===== src/rtl/ram_access_unit_pkg.sv =====
// rtl/ram_access_unit_pkg.sv - RAM_access codes, bit-op opcodes and SP reset value shared by the RAM access unit
package ram_access_unit_pkg;

  localparam logic [3:0] NONE           = 4'd0;
  localparam logic [3:0] RD_RAM_REG     = 4'd1;
  localparam logic [3:0] WR_RAM_REG     = 4'd2;
  localparam logic [3:0] RD_RAM_REG_IND = 4'd3;
  localparam logic [3:0] WR_RAM_REG_IND = 4'd4;
  localparam logic [3:0] RD_RAM_DIRECT  = 4'd5;
  localparam logic [3:0] WR_RAM_DIRECT  = 4'd6;
  localparam logic [3:0] RD_RAM_IM      = 4'd7;
  localparam logic [3:0] WR_RAM_REG_IM  = 4'd8;
  localparam logic [3:0] WR_RAM_BIT     = 4'd9;
  localparam logic [3:0] RD_RAM_STACK   = 4'd10;
  localparam logic [3:0] WR_RAM_STACK   = 4'd11;

  localparam logic [7:0] SETB_B = 8'hD2;
  localparam logic [7:0] CLR_B  = 8'hC2;
  localparam logic [7:0] CPL_B  = 8'hB2;

  localparam logic [7:0] SP_RESET = 8'h07;

  // Codes whose first access cycle drives ram_we.
  function automatic logic is_write(input logic [3:0] code);
    return (code == WR_RAM_REG) || (code == WR_RAM_REG_IND) || (code == WR_RAM_DIRECT) ||
           (code == WR_RAM_REG_IM) || (code == WR_RAM_STACK);
  endfunction

endpackage


===== src/rtl/ram_access_unit_bit_addr_decode.sv =====
// rtl/ram_access_unit_bit_addr_decode.sv - maps a bit address to its RAM/SFR byte address and bit mask
module bit_addr_decode (
  input  logic [7:0] operand,
  output logic [7:0] byte_addr,
  output logic [7:0] mask
);

  // Low 128 bits live in 0x20..0x2F; upper bits are in bit-addressable SFRs.
  assign byte_addr = operand[7] ? {operand[7:3], 3'b000} : (8'h20 + {4'b0000, operand[6:3]});
  assign mask      = 8'd1 << operand[2:0];

endmodule


===== src/rtl/ram_access_unit.sv =====
// rtl/ram_access_unit.sv - internal RAM micro-op sequencer with stack pointer; RAM_ACCESS_STACK_OVF_EN enables stack_ovf
module ram_access_unit
  import ram_access_unit_pkg::*;
(
  input  logic        clock,
  input  logic        reset,
  input  logic        start,
  input  logic [3:0]  access,
  input  logic [7:0]  opcode,
  input  logic [7:0]  operand,
  input  logic [7:0]  acc,
  input  logic [1:0]  bank,
  input  logic [15:0] pc,
  input  logic [7:0]  ram_rdata,
  output logic [7:0]  ram_addr,
  output logic [7:0]  ram_wdata,
  output logic        ram_we,
  output logic [7:0]  rdata,
  output logic [15:0] pc_pop,
  output logic [7:0]  sp,
  output logic        busy,
  output logic        done,
  output logic        stack_ovf
);

  typedef enum logic [3:0] {
    S_IDLE, S_PTR, S_PTR_W, S_ACC, S_RD_W, S_BIT_WR, S_STK2, S_STK2_W, S_DONE
  } state_t;

  state_t      state_q;
  logic [7:0]  ram_addr_q, ram_wdata_q, rdata_q, sp_q;
  logic [15:0] pc_pop_q;
  logic        ram_we_q, busy_q, done_q;

  logic [7:0] reg_addr, ri_addr, bit_byte, bit_mask, bit_new;
  logic [7:0] acc_addr, acc_wdata;
  logic       acc_we, is_push, is_pop, is_ind, sp_up, sp_dn;

  bit_addr_decode u_bit_dec (
    .operand   (operand),
    .byte_addr (bit_byte),
    .mask      (bit_mask)
  );

  assign reg_addr = {3'b000, bank, opcode[2:0]};
  assign ri_addr  = {3'b000, bank, 2'b00, opcode[0]};
  assign is_push  = (access == WR_RAM_STACK);
  assign is_pop   = (access == RD_RAM_STACK);
  assign is_ind   = (access == RD_RAM_REG_IND) || (access == WR_RAM_REG_IND);
  assign acc_we   = is_write(access);
  assign sp_up    = is_push && ((state_q == S_IDLE && start) || state_q == S_ACC);
  assign sp_dn    = is_pop && ((state_q == S_IDLE && start) || state_q == S_RD_W);

  // Address/data presented on entry to ACC; the indirect pointer is taken straight from ram_rdata in PTR_W.
  always_comb begin
    acc_addr  = 8'h00;
    acc_wdata = acc;
    case (access)
      RD_RAM_REG, WR_RAM_REG, WR_RAM_REG_IM: acc_addr = reg_addr;
      RD_RAM_REG_IND, WR_RAM_REG_IND:        acc_addr = ram_rdata;
      RD_RAM_DIRECT, WR_RAM_DIRECT:          acc_addr = operand;
      WR_RAM_BIT:                            acc_addr = bit_byte;
      RD_RAM_STACK:                          acc_addr = sp_q;
      WR_RAM_STACK:                          acc_addr = sp_q + 8'd1;
      default:                               acc_addr = 8'h00;
    endcase
    if (access == WR_RAM_REG_IM) acc_wdata = operand;
    else if (is_push)            acc_wdata = pc[7:0];
  end

  always_comb begin
    bit_new = ram_rdata;
    case (opcode)
      SETB_B:  bit_new = ram_rdata | bit_mask;
      CLR_B:   bit_new = ram_rdata & ~bit_mask;
      CPL_B:   bit_new = ram_rdata ^ bit_mask;
      default: bit_new = ram_rdata;
    endcase
  end

  always_ff @(posedge clock or negedge reset) begin
    if (!reset) begin
      state_q     <= S_IDLE;
      ram_addr_q  <= 8'h00;
      ram_wdata_q <= 8'h00;
      ram_we_q    <= 1'b0;
      rdata_q     <= 8'h00;
      pc_pop_q    <= 16'h0000;
      sp_q        <= SP_RESET;
      busy_q      <= 1'b0;
      done_q      <= 1'b0;
    end else begin
      ram_we_q <= 1'b0;
      done_q   <= 1'b0;
      if (sp_up)      sp_q <= sp_q + 8'd1;
      else if (sp_dn) sp_q <= sp_q - 8'd1;
      case (state_q)
        S_IDLE: if (start) begin
          busy_q <= 1'b1;
          if (access == RD_RAM_IM) begin
            rdata_q <= operand;
            state_q <= S_DONE;
          end else if (is_ind) begin
            ram_addr_q <= ri_addr;
            state_q    <= S_PTR;
          end else if (access == NONE || access > WR_RAM_STACK) begin
            state_q <= S_DONE;
          end else begin
            ram_addr_q  <= acc_addr;
            ram_wdata_q <= acc_wdata;
            ram_we_q    <= acc_we;
            state_q     <= S_ACC;
          end
        end
        S_PTR: state_q <= S_PTR_W;
        S_PTR_W: begin
          ram_addr_q  <= acc_addr;
          ram_wdata_q <= acc_wdata;
          ram_we_q    <= acc_we;
          state_q     <= S_ACC;
        end
        S_ACC: begin
          if (is_push) begin
            ram_addr_q  <= sp_q + 8'd1;
            ram_wdata_q <= pc[15:8];
            ram_we_q    <= 1'b1;
            state_q     <= S_STK2;
          end else if (acc_we) state_q <= S_DONE;
          else                 state_q <= S_RD_W;
        end
        S_RD_W: begin
          if (is_pop) begin
            pc_pop_q[15:8] <= ram_rdata;
            ram_addr_q     <= sp_q;
            state_q        <= S_STK2;
          end else if (access == WR_RAM_BIT) begin
            ram_wdata_q <= bit_new;
            ram_we_q    <= 1'b1;
            state_q     <= S_BIT_WR;
          end else begin
            rdata_q <= ram_rdata;
            state_q <= S_DONE;
          end
        end
        S_BIT_WR: state_q <= S_DONE;
        S_STK2:   state_q <= is_pop ? S_STK2_W : S_DONE;
        S_STK2_W: begin
          pc_pop_q[7:0] <= ram_rdata;
          state_q       <= S_DONE;
        end
        S_DONE: begin
          done_q  <= 1'b1;
          busy_q  <= 1'b0;
          state_q <= S_IDLE;
        end
        default: state_q <= S_IDLE;
      endcase
    end
  end

`ifdef RAM_ACCESS_STACK_OVF_EN
  logic ovf_q;
  always_ff @(posedge clock or negedge reset) begin
    if (!reset) ovf_q <= 1'b0;
    else if ((sp_up && sp_q == 8'hFF) || (sp_dn && sp_q == 8'h00)) ovf_q <= 1'b1;
  end
  assign stack_ovf = ovf_q;
`else
  assign stack_ovf = 1'b0;
`endif

  assign ram_addr  = ram_addr_q;
  assign ram_wdata = ram_wdata_q;
  assign ram_we    = ram_we_q;
  assign rdata     = rdata_q;
  assign pc_pop    = pc_pop_q;
  assign sp        = sp_q;
  assign busy      = busy_q;
  assign done      = done_q;

endmodule


===== config.mk =====
export PLATFORM = ihp-sg13g2
export DESIGN_NAME = ram_access_unit
export DESIGN_NICKNAME = d
export VERILOG_FILES = /design/src/rtl/ram_access_unit_pkg.sv /design/src/rtl/ram_access_unit_bit_addr_decode.sv /design/src/rtl/ram_access_unit.sv
export SDC_FILE = /design/constraint.sdc
export NUM_CORES = 1
export LEC_CHECK = 0
export ABC_AREA = 1
export BUFFER_PORTS_ARGS = -buffer_cell sg13g2_buf_2
export CORE_UTILIZATION = 56
export CTS_CLUSTER_DIAMETER = 200
export DETAILED_ROUTE_END_ITERATION = 16
export GPL_ROUTABILITY_DRIVEN = 0
export GPL_TIMING_DRIVEN = 0
export PLACE_DENSITY = 0.83
export SKIP_LAST_GASP = 1
export SYNTH_ARGS = -nofsm -noshare
export SYNTH_HDL_FRONTEND = slang
export SYNTH_HIERARCHICAL = 1
export SYNTH_SLANG_ARGS = --single-unit
export TNS_END_PERCENT = 100

===== constraint.sdc =====
create_clock -name clock -period 1.5 [get_ports clock]
set_input_delay 0.375 -clock clock [delete_from_list [all_inputs] [get_ports clock]]
set_output_delay 0.375 -clock clock [all_outputs]
set_load 0.05 [all_outputs]

# Yosys cells after proc, flatten, opt, wreduce, memory -nomap -nowiden
# Cells that the tools add are included.
[totals]
register_bits = 55
in_bits = 57
out_inout_bits = 52
word_cells = 126
[op_classes]
addsub = 3
order_cmp = 1
eq_ne = 33
shifts = 1
mux = 48
bitwise = 4
reduce_logical = 26
[ops]
columns = ["operator", "n"]
rows = [
  ["$mux 8", 22],
  ["$pmux 8 s4", 2],
  ["$pmux 8 s6", 1],
  ["$mux 4", 9],
  ["$eq 4x3->1 const B", 8],
  ["$pmux 4 s7", 1],
  ["$eq 8x8->1 const B", 3],
  ["$pmux 8 s3", 1],
  ["$eq 4x4->1 const B", 5],
  ["$eq 4x2->1 const B", 4],
  ["$ne 2x2->1 const B", 8],
  ["$pmux 8 s2", 1],
  ["$mux 1", 9],
  ["$add 8x1->8 const B", 1],
  ["$and 8x8->8", 1],
  ["$eq 4x1->1 const B", 2],
  ["$logic_not 4->1", 2],
  ["$logic_or 1x1->1", 8],
  ["$not 8->8", 1],
  ["$or 8x8->8", 1],
  ["$reduce_and 8->1", 1],
  ["$shl 1x3->8 const A", 1],
  ["$sub 8x1->8 const B", 1],
  ["$xor 8x8->8", 1],
  ["other kinds (14)", 22],
]

# Logic depth before layout (Yosys ltp)
# Gate-level depths: netlist of the first run.
[depth]
depth_word = 10
depth_mapped = 13
ltp_nobuf = 11

# Cells and area by module
# The synthesis of the first run kept the hierarchy.
[modules_own_cells]
columns = ["mod", "instances", "cells_each", "area_per_inst_um2"]
rows = [
  ["ram_access_unit", 1, 610, 7366.2],
  ["bit_addr_decode", 1, 28, 254.0],
]

# Worst setup path before layout of the first run
# Ideal clock, no wire load.
[synth_path]
path_kind = "input port to flip-flop"
startpoint = "in access[0]"
endpoint = "reg rdata_q[6] (netlist: rdata[6])"
setup_time_ns = 0.127
arrival_time_ns = 1.194
required_time_ns = 1.373
path_slack_ns = 0.179
stages = 10
cell_sequence = "buf_8 -> nand2_2 -> inv_1 -> nand2_2 -> nand2_2 -> nand3_1 -> nor4_2 -> buf_8 -> nand2_2 -> o21ai_1"
[synth_between]
elab_chain_len = 3
word_cells_on_any_way = 7
classes_between = "eq/ne: 6; reduce/logical: 1"
[synth_rtl]
columns = ["item", "line_no", "rtl"]
rows = [
  ["start, declared", "ram_access_unit.sv:8", "input logic [3:0] access,"],
  ["$eq 4x4->1 (tied with other cells)", "ram_access_unit.sv:136", "end else if (access == WR_RAM_BIT) begin"],
  ["$ne 2x2->1 (no line) or $ne 2x1->1 (tied branches)", "n/a", ""],
  ["$reduce_and 5->1 (no line) *", "n/a", ""],
  ["end signal, assigned", "ram_access_unit.sv:101", "rdata_q <= operand;"],
  ["end signal, assigned", "ram_access_unit.sv:141", "rdata_q <= ram_rdata;"],
  ["end, declared", "ram_access_unit.sv:31", "logic [7:0] ram_addr_q, ram_wdata_q, rdata_q, sp_q;"],
]
# Every way passes the cells marked *; elsewhere a longest branch is shown, timed or not.
# A chain may end at the register's enable or synchronous reset.

# Worst setup path after layout of the first run
[layout_path]
startpoint = "reg state_q[2]"
endpoint = "reg ram_addr_q[0] (netlist: ram_addr[0])"
[layout_between]
elab_chain_len = 3
word_cells_on_any_way = 12
classes_between = "eq/ne: 8; mux: 1; reduce/logical: 3"
[layout_rtl]
columns = ["item", "line_no", "rtl"]
rows = [
  ["start, declared", "ram_access_unit.sv:30", "state_t state_q;"],
  ["start signal, assigned", "ram_access_unit.sv:146", "S_STK2: state_q <= is_pop ? S_STK2_W : S_DONE;"],
  ["$eq 4x2->1 (tied with other cells)", "ram_access_unit.sv:97", "case (state_q)"],
  ["$reduce_bool 4->1 (no line) (tied with other cells)", "n/a", ""],
  ["$reduce_and 6->1 (no line)", "n/a", ""],
  ["end signal, assigned", "ram_access_unit.sv:104", "ram_addr_q <= ri_addr;"],
  ["end signal, assigned", "ram_access_unit.sv:109", "ram_addr_q <= acc_addr;"],
  ["end signal, assigned", "ram_access_unit.sv:117", "ram_addr_q <= acc_addr;"],
  ["end, declared", "ram_access_unit.sv:31", ""],
]
# Several ways; a longest one is shown, not always the timed one.

==> results of run 1 <==
==> per-layer routing <==
metal   wire [um]  track usage (%)  vias to the layer above  share of wire (%)
Metal4       1770            0.611                        9                8.5
Metal5         36                0                        -               0.17
Metal3       9170             18.6                      296                 44
Metal1          -                -                     2412                  -
Metal2       9840             30.1                     2210                 47
==> path summary, 6_finish.rpt <==
check	start	end	slack, ns	cells after the start
setup / recovery	state_q[2]	ram_addr[0]	0.06	14
hold / removal	pc_pop[6]	pc_pop[6]	0.29	2
setup reg to reg	state_q[2]	ram_addr[0]	0.06	14
hold reg to reg	pc_pop[6]	pc_pop[6]	0.29	2
max in group asynchronous	reset	pc_pop[5]	0.52	4
min in group asynchronous	reset	pc_pop[12]	0.45	2
==> cell type report <==
class	count	area [um^2]
multi-input cells	475	4170
fillers	715	4000
flip-flops and latches	55	2700
repair buffers	156	1370
inverters	84	515
plain buffers	23	267
clock buffers	9	131
tie cells	1	7.26
clock inverters	1	5.44
==> where the power goes <==
part           internal (mW)  switching (mW)
Sequential              2.90           0.255
Clock                  0.225           0.348
Combinational           1.35            2.76
==> synth_stat cells, drive strengths merged <==
cell type,count,area share (%)
dfrbpq,55,35
a22oi,8,1.1
nor4,1,0.29
nand4,2,0.29
o21ai,67,8.0
a221oi,4,0.76
nor2,82,8.6
or2,1,0.12
nand2,170,17
nand3b,3,0.50
tielo,1,0.095
and3,1,0.17
nand2b,6,0.79
a21oi,54,6.7
nand3,26,3.1
and2,1,0.12
inv,84,6.6
a21o,2,0.33
xnor2,5,0.95
buf,23,3.5
nor3,15,2.3
nor2b,27,3.3
==> cell usage in the layout (no fill, tap or decap), types with 6 or more instances in the layout <==
| cell | instances |
|---|---|
| buf_1 | 49 |
| inv_1 | 71 |
| inv_4 | 6 |
| inv_2 | 7 |
| buf_4 | 12 |
| o21ai_1 | 67 |
| nor2b_1 | 25 |
| buf_2 | 121 |
| a21oi_1 | 50 |
| nand2_2 | 21 |
| nor3_1 | 10 |
| nor2_2 | 19 |
| dfrbpq_1 | 51 |
| a22oi_1 | 8 |
| nand3_1 | 26 |
| buf_8 | 6 |
| nand2_1 | 149 |
| nor2_1 | 63 |
==> repair_timing <==
item | in CTS | in global routing
pin swaps | 4 | 5
gates cloned | 0 | 0
setup buffers | 6 | 17
resized for setup | 6 | 23
setup endpoints to repair | 24 | 31
hold endpoints to repair | 0 | 0
==> registers in the layout (all words and copies together) (netlist names) <==
| register | flops |
|---|---|
| ram_addr | 8 |
| ram_we | 1 |
| state_q | 4 |
| ram_wdata | 8 |
| sp | 8 |
| busy | 1 |
| done | 1 |
| rdata | 8 |
| pc_pop | 16 |
==> per-stage QoR <==
stage / area (um^2) / instances / hold slack (ns) / worst slack (ns) / utilization, %
floorplan: 7620 / 638 / 0.299 / 0.179 / -
global placement: 8570 / 743 / 0.276 / -0.0880 / 65.1
detailed placement: 8780 / 771 / 0.280 / -0.454 / 66.6
CTS: 8970 / 787 / 0.296 / 0.00700 / 68.1
global route: 9170 / 804 / 0.315 / -0.00280 / 69.6
finish: 9170 / 804 / 0.293 / 0.0552 / 69.6
==> critical path, stage by stage, from the launching register on <==
cell and delay (ns):
dfrbpq_2 0.23, inv_4 0.04, nor2_2 0.08, nand2_2 0.07, buf_8 0.08, buf_4 0.10, nand2_1 0.09, nor2_1 0.07
nand2_1 0.04, nand3_1 0.06, buf_2 0.13, nor2_1 0.07, nand2_1 0.06, nor2_1 0.14, nor2_1 0.07
==> cells by family after synthesis <==
logic type,count (synthesis),share of synthesized area (%)
buffers and inverters,107,10.1
AOI/OAI and AO/OA,135,16.9
other,1,0.0952
DFF,55,35.4
xor gates and xnor gates,5,0.952
and+or+nand+nor,335,36.5
==> summary.md, run 1 <==
| Metric | Value |
|---|---|
| Status | `finished, final reports clean` |
| Vias | `4,927` |
| Share of cells above drive strength 1 | `26.1%` |
| Post-DP HPWL | `16,900 um` |
| Synth cell types | `33` |
| Via density | `6.13` |
| Crit path DAT | `1.57 ns` |
| Worst min-delay path category | `flip-flop to flip-flop` |
| IO Port Bufs | `105` |
| Die Area | `0.0230 mm^2` |
| Clk buf depth | `2` |
| Max-fanout violation count | `0` |
| Slew @ Worst Pin | `0.364 ns` |
| Remaining DRCs | `0` |
| Critical path class | `flip-flop to flip-flop` |
| Setup Skew | `0.0112 ns` |
| Mapped Area | `0.00762 mm^2` |
| Nets@finish | `862` |
| Tmin final | `1.44 ns` |
| Pleak | `294 nW` |
| Vias in the first global route | `4,737` |
| Post-Syn Nets | `695` |
| First-pass iteration count of the detailed router | `5` |
| WL/cell | `25.9 um` |
| Power Total | `7.84 mW` |
| Period utilization | `96.3%` |
| Initial antenna violation count | `0` |
| Flip-flop and latch count after synthesis | `55` |
| Yosys Warn Count | `4` |
| Largest net degree at the start of global routing | `9` |
| Crit-path max FO | `8` |
| Number of endpoints failing setup at the final stage | `0` |
| I/O Pins | `109` |
| DR iter-0 viols | `448` |
| Area grow syn2layout | `20.3%` |
| Seq/Total Area, Yosys | `35.4%` |
| Worst slew margin | `85.5%` |
| Fmax | `692 MHz` |
| TritonCTS sink count | `55` |
| Max Slew Vio Count | `0` |
| Synthesized instance count | `638` |
| Skew-Pair Late Insertion Delay | `0.25 ns` |
| CTS Hold Bufs | `0` |
| Clock slew at reported path FFs | `0.06 ns` |
| Final wirelength | `20,800 um` |
| CP endpoint kind | `flip-flop` |
| Total CTS buffers | `9` |
| ANT cells | `0` |
| Max Cap Viol | `0` |
| Post-Syn Area per Cell | `11.9 um^2` |
| Global-route wire length before repair | `31,700 um` |
| Setup TNS | `0 ns` |
| Tap Cells | `0` |
| H-tree depth | `3` |
| Final hold violation count | `0` |
| Starting Density | `57.9%` |
| Grt total ovfl | `0` |
| Die Y | `152 um` |
| Pwr dens | `855 mW/mm^2` |
| Die W | `152 um` |
| VDD IR max | `0.0183 V` |
| Antenna-violating nets left | `0` |
| CP startpoint kind | `flip-flop` |
| Root Driver | `buf_4` |
| Rows | `30` |
| CTS tree | `done` |
| GR Util All Layers | `12.0%` |
| CP required | `1.62 ns` |
| Core Footprint | `0.0132 mm^2` |
Note: power is estimated with default switching activity, not from simulation.
==> run 2: changes to the inputs <==
--- a/config.mk
+++ b/config.mk
@@ -7,12 +7,12 @@
 export LEC_CHECK = 0
 export ABC_AREA = 1
 export BUFFER_PORTS_ARGS = -buffer_cell sg13g2_buf_2
-export CORE_UTILIZATION = 56
+export CORE_UTILIZATION = 60
 export CTS_CLUSTER_DIAMETER = 200
 export DETAILED_ROUTE_END_ITERATION = 16
 export GPL_ROUTABILITY_DRIVEN = 0
 export GPL_TIMING_DRIVEN = 0
-export PLACE_DENSITY = 0.83
+export PLACE_DENSITY = 0.88
 export SKIP_LAST_GASP = 1
 export SYNTH_ARGS = -nofsm -noshare
 export SYNTH_HDL_FRONTEND = slang
==> constraint.sdc (replaced) <==
create_clock -name clock -period 1.7 [get_ports clock]
set_input_delay 0.425 -clock clock [delete_from_list [all_inputs] [get_ports clock]]
set_output_delay 0.425 -clock clock [all_outputs]
set_load 0.05 [all_outputs]
==> summary.md, run 2 (same netlist as run 1, synthesis figures left out) <==
| Metric | Value |
|---|---|
| Commonest non-fill, non-tap cells in the layout | `152 x nand2_1, 117 x buf_2, 72 x inv_1, 67 x o21ai_1, 66 x nor2_1` |
| Max Slew Vio Count | `0` |
| RSZ-0062 raised after global routing | `false` |
| Worst min-delay path category | `flip-flop to flip-flop` |
| TritonCTS sink count | `55` |
| Area grow syn2layout | `17.5%` |
| IO Port Bufs | `105` |
| Largest register FFs | `16` |
| Vias in the first global route | `4,687` |
| Pleak | `261 nW` |
| Reg area | `0.00269 mm^2` |
| Vias | `4,869` |
| I/O Pins | `109` |
| Worst slew margin | `85.3%` |
| Commonest non-fill, non-tap cell in the layout | `nand2_1` |
| Rows | `29` |
| Final Cell Area | `0.00895 mm^2` |
| Crit-path max FO | `8` |
| Post-DP HPWL | `16,600 um` |
| Core Footprint | `0.0123 mm^2` |
| CTS Hold Bufs | `0` |
| CP peak stage delay | `0.17 ns` |
| Die Area | `0.0218 mm^2` |
| Global-route wire length before repair | `30,800 um` |
| CP Cell Sequence | `buf_2 > inv_1 > nor2_2 > nand2_2 > nor2_2 > inv_4 > buf_2 > nand3_1 > nor4_2 > buf_2 > buf_8 > buf_1 > nand2_2 > o21ai_1` |
| Grt total ovfl | `0` |
| Slowest-stage cell, CP | `buf_1` |
| Die W | `148 um` |
| GR Util All Layers | `12.4%` |
| Max-fanout violation count | `0` |
| Final WS setup | `0.140 ns` |
| Skew-Pair Late Insertion Delay | `0.25 ns` |
| Period utilization | `91.8%` |
| Critical path class | `input port to flip-flop` |
| Pwr dens | `747 mW/mm^2` |
| Tmin final | `1.56 ns` |
| Nets@finish | `843` |
| Power Total | `6.68 mW` |
| CP endpoint kind | `flip-flop` |
| Total CTS buffers | `9` |
| Final wirelength | `20,000 um` |
| Setup Skew | `0.0138 ns` |
| ANT cells | `0` |
| Dpl cell area | `0.00878 mm^2` |
| Remaining DRCs | `0` |
| Setup TNS | `0 ns` |
| Fmax | `641 MHz` |
| Non-filler cells, final | `785` |
| Status | `finished, final reports clean` |
| Inst Count DP | `772` |
| Clock slew at reported path FFs | `0.05 ns` |
| Most common cell on crit path | `buf_2` |
| Number of endpoints failing setup at the final stage | `0` |
| Initial antenna violation count | `0` |
| Starting Density | `61.9%` |
| CP startpoint kind | `input port` |
| First-pass iteration count of the detailed router | `5` |
| VDD IR max | `0.0102 V` |
| Via density | `6.20` |
| Die Y | `148 um` |
| CTS tree | `done` |
| WL/cell | `25.5 um` |
| Root Driver | `buf_4` |
| Share of cells above drive strength 1 | `24.5%` |
| Place WS | `-0.301 ns` |
| Final hold violation count | `0` |
| Clk buf depth | `2` |
| CP required | `1.80 ns` |
| Tap Cells | `0` |
| Largest net degree at the start of global routing | `9` |
| Crit path DAT | `1.66 ns` |
| Antenna-violating nets left | `0` |
| Multi-input gate area | `0.00415 mm^2` |
| H-tree depth | `3` |
| DR iter-0 viols | `544` |
| Slew @ Worst Pin | `0.369 ns` |
| Worst Reg-to-Reg Cells | `14` |
| Max Cap Viol | `0` |
| Hold Path Cell Cnt | `2` |
| Fillers | `622` |
[run 2: changes by cell type in the layout (fill, tap and decap cells not counted), sizes merged]
cell  change
buf      -19
[run 2: worst max-delay path: cells and delay by family]
kind | cells | cell delay [ns]
buf+inv | 7 | 0.65
simple gates | 6 | 0.54
compound gates | 1 | 0.04
[run 2: final cells by class]
class | instances | share of cell area, %
inverters | 84 | 5.65
multi-input cells | 475 | 46.3
repair buffers | 137 | 13.4
plain buffers | 23 | 2.96
clock buffers | 9 | 1.46
clock inverters | 1 | 0.0608
flip-flops and latches | 55 | 30.1
tie cells | 1 | 0.0811
[run 2: metal layers]
layer	wire (um)	vias up	GRT usage (%)
Metal3	8470	289	18.5
Metal2	9630	2193	31.9
Metal1	-	2376	-
Metal5	65	-	0
Metal4	1840	11	0.867
[run 2: path summary, 6_finish.rpt]
| kind | start | endpoint | slack [ns] |
|---|---|---|---|
| max | access[3] | rdata[7] | 0.14 |
| max reg2reg | state_q[2] | ram_wdata[7] | 0.16 |
| min in group asynchronous | reset | ram_wdata[4] | 0.67 |
| min | pc_pop[9] | pc_pop[9] | 0.29 |
| max in group asynchronous | reset | ram_addr[6] | 0.61 |
| min reg2reg | pc_pop[9] | pc_pop[9] | 0.29 |
[run 2: per-stage QoR]
step	utilization, %	hold WS, ns
3_5_place_dp	71.3	0.283
6_report	72.7	0.294
5_1_grt	72.7	0.314
4_1_cts	72.6	0.298
2_1_floorplan	-	0.299
3_3_place_gp	69.6	0.277
[run 2: where the power goes]
part | switching, mW | total (mW) | internal (mW)
clock network | 0.293 | 0.491 | 0.198
logic | 2.33 | 3.41 | 1.08
registers | 0.227 | 2.78 | 2.55
total | 2.86 | 6.68 | 3.83
[run 2: timing repair]
item	in CTS	in global routing
setup endpoints to repair	5	19
gates resized for setup	0	6
cloned	0	0
pin swaps	1	2
setup buffers	2	1
==> run 3: changes to the inputs <==
--- a/config.mk
+++ b/config.mk
@@ -7,12 +7,14 @@
 export LEC_CHECK = 0
 export ABC_AREA = 1
 export BUFFER_PORTS_ARGS = -buffer_cell sg13g2_buf_2
-export CORE_UTILIZATION = 60
-export CTS_CLUSTER_DIAMETER = 200
+export CELL_PAD_IN_SITES_DETAIL_PLACEMENT = 0
+export CELL_PAD_IN_SITES_GLOBAL_PLACEMENT = 1
+export CORE_UTILIZATION = 45
+export CTS_CLUSTER_DIAMETER = 80
 export DETAILED_ROUTE_END_ITERATION = 16
 export GPL_ROUTABILITY_DRIVEN = 0
 export GPL_TIMING_DRIVEN = 0
-export PLACE_DENSITY = 0.88
+export PLACE_DENSITY_LB_ADDON = 0.1
 export SKIP_LAST_GASP = 1
 export SYNTH_ARGS = -nofsm -noshare
 export SYNTH_HDL_FRONTEND = slang
==> summary.md, run 3 (same netlist as run 1, synthesis figures left out) <==
| Metric | Value |
|---|---|
| Setup Skew | `0.0127 ns` |
| Dpl cell area | `0.00878 mm^2` |
| First-pass iteration count of the detailed router | `4` |
| RSZ-0062 raised after global routing | `false` |
| Final WS setup | `0.132 ns` |
| Pwr dens | `749 mW/mm^2` |
| Nets@finish | `841` |
| Metal4 GRT Util | `0.237%` |
| Crit-path max FO | `8` |
| Crit path DAT | `1.68 ns` |
| CP startpoint kind | `flip-flop` |
| Final hold violation count | `0` |
| Core Footprint | `0.0167 mm^2` |
| Antenna-violating nets left | `0` |
| Tap Cells | `0` |
| Area grow syn2layout | `17.6%` |
| Final Cell Area | `0.00896 mm^2` |
| Largest register FFs | `16` |
| H-tree depth | `3` |
| Metal4 wire len | `908 um` |
| Final wirelength | `21,500 um` |
| HP Start | `pc_pop[15]` |
| Skew-Pair Late Insertion Delay | `0.25 ns` |
| Grt Metal3 use | `16.6%` |
| Grt total ovfl | `0` |
| WL/cell | `27.5 um` |
| Metal3 WL | `9550 um` |
| Metal2 Use GR | `27.5%` |
| GR Util All Layers | `10.8%` |
| Vias in the first global route | `4,677` |
| DR iter-0 viols | `370` |
| Clk buf depth | `2` |
| I/O Pins | `109` |
| Commonest non-fill, non-tap cells in the layout | `152 x nand2_1, 115 x buf_2, 72 x inv_1, 67 x o21ai_1, 66 x nor2_1` |
| Die Y | `165 um` |
| Reg area | `0.00270 mm^2` |
| Number of endpoints failing setup at the final stage | `0` |
| CP endpoint kind | `flip-flop` |
| Max Slew Vio Count | `0` |
| CTS tree | `done` |
| Wl on Metal2 | `11,100 um` |
| Pleak | `518 nW` |
| Post-DP HPWL | `17,600 um` |
| Grt peak-use layer | `Metal2` |
| CP required | `1.82 ns` |
| Fillers | `1,029` |
| Die W | `165 um` |
| Worst min-delay path category | `flip-flop to flip-flop` |
| Max Cap Viol | `0` |
| Share of cells above drive strength 1 | `25.0%` |
| Remaining DRCs | `0` |
| Worst slew margin | `86.4%` |
| Die Area | `0.0273 mm^2` |
| Global-route wire length before repair | `32,700 um` |
| Fmax | `638 MHz` |
| Multi-input gate area | `0.00415 mm^2` |
| Status | `finished, final reports clean` |
| Largest net degree at the start of global routing | `9` |
| Crit path from | `state_q[2]` |
| Tmin final | `1.57 ns` |
| Commonest non-fill, non-tap cell in the layout | `nand2_1` |
| IO Port Bufs | `105` |
| WHS | `0.293 ns` |
| Root Driver | `buf_4` |
| Period utilization | `92.2%` |
| Place WS | `-0.394 ns` |
| TritonCTS sink count | `55` |
| Slew @ Worst Pin | `0.342 ns` |
| Critical path class | `flip-flop to flip-flop` |
| Via density | `6.07` |
| Vias | `4,752` |
| Max-fanout violation count | `0` |
| ANT cells | `0` |
| Total CTS buffers | `9` |
| Initial antenna violation count | `0` |
| Starting Density | `45.8%` |
| Clock slew at reported path FFs | `0.06 ns` |
| Rows | `34` |
| VDD IR max | `0.0288 V` |
| Origin of the critical flop-to-flop path | `state_q[2]` |
## run 3: what timing repair did
action,CTS,global route
setup buffers,2,0
resized for setup,4,9
hold buffers,0,0
pin swaps,1,1
endpoints found under the hold margin,0,0
endpoints found under the setup margin,24,27
## run 3: area by class of cell
class	instances	share of cell area (%)
Tie cell	1	0.0810
Timing Repair Buffer	135	13.4
Clock inverter	1	0.0607
Multi-Input combinational cell	475	46.3
Inverter	84	5.65
Clock buffer	9	1.46
Sequential cell	55	30.1
Buffer	23	2.96
## run 3: per-stage QoR
stage	setup TNS (ns)	cells	power, mW	utilization [%]
final	0	783	6.72	53.8
after global placement	0	743	6.06	51.5
after detailed placement	-5.86	771	6.17	52.7
after floorplan	0	638	5.11	-
after global routing	0	783	7.12	53.8
after CTS	0	783	6.70	53.6
## run 3: power by group
part           internal, mW  switching [mW]
logic                  1.08            2.35
registers              2.56           0.222
clock network         0.198           0.312
total                  3.83            2.88
## run 3: worst paths after layout
path                       slack (ns)            to  cells past startpoint
max reg2reg                      0.13  ram_wdata[4]                     12
max                              0.13  ram_wdata[4]                     12
min in group asynchronous        0.57    state_q[2]                      2
min                              0.29    pc_pop[15]                      2
min reg2reg                      0.29    pc_pop[15]                      2
max in group asynchronous        0.16    pc_pop[11]                      6
## run 3: critical path, stage by stage (launching register included)
cell and delay [ns]:
dfrbpq_2 0.23, inv_4 0.04, nor2_2 0.08, nand2_1 0.09
buf_8 0.10, buf_4 0.10, inv_1 0.07, buf_2 0.12
buf_1 0.22, nand2_1 0.13, a21oi_1 0.13, nor2_1 0.07
a21oi_1 0.06
## run 3: layer usage
layer,up-vias,part of all wire (%)
Metal1,2379,-
Metal2,2221,51
Metal3,150,44
Metal4,2,4.2
Metal5,-,0.0093
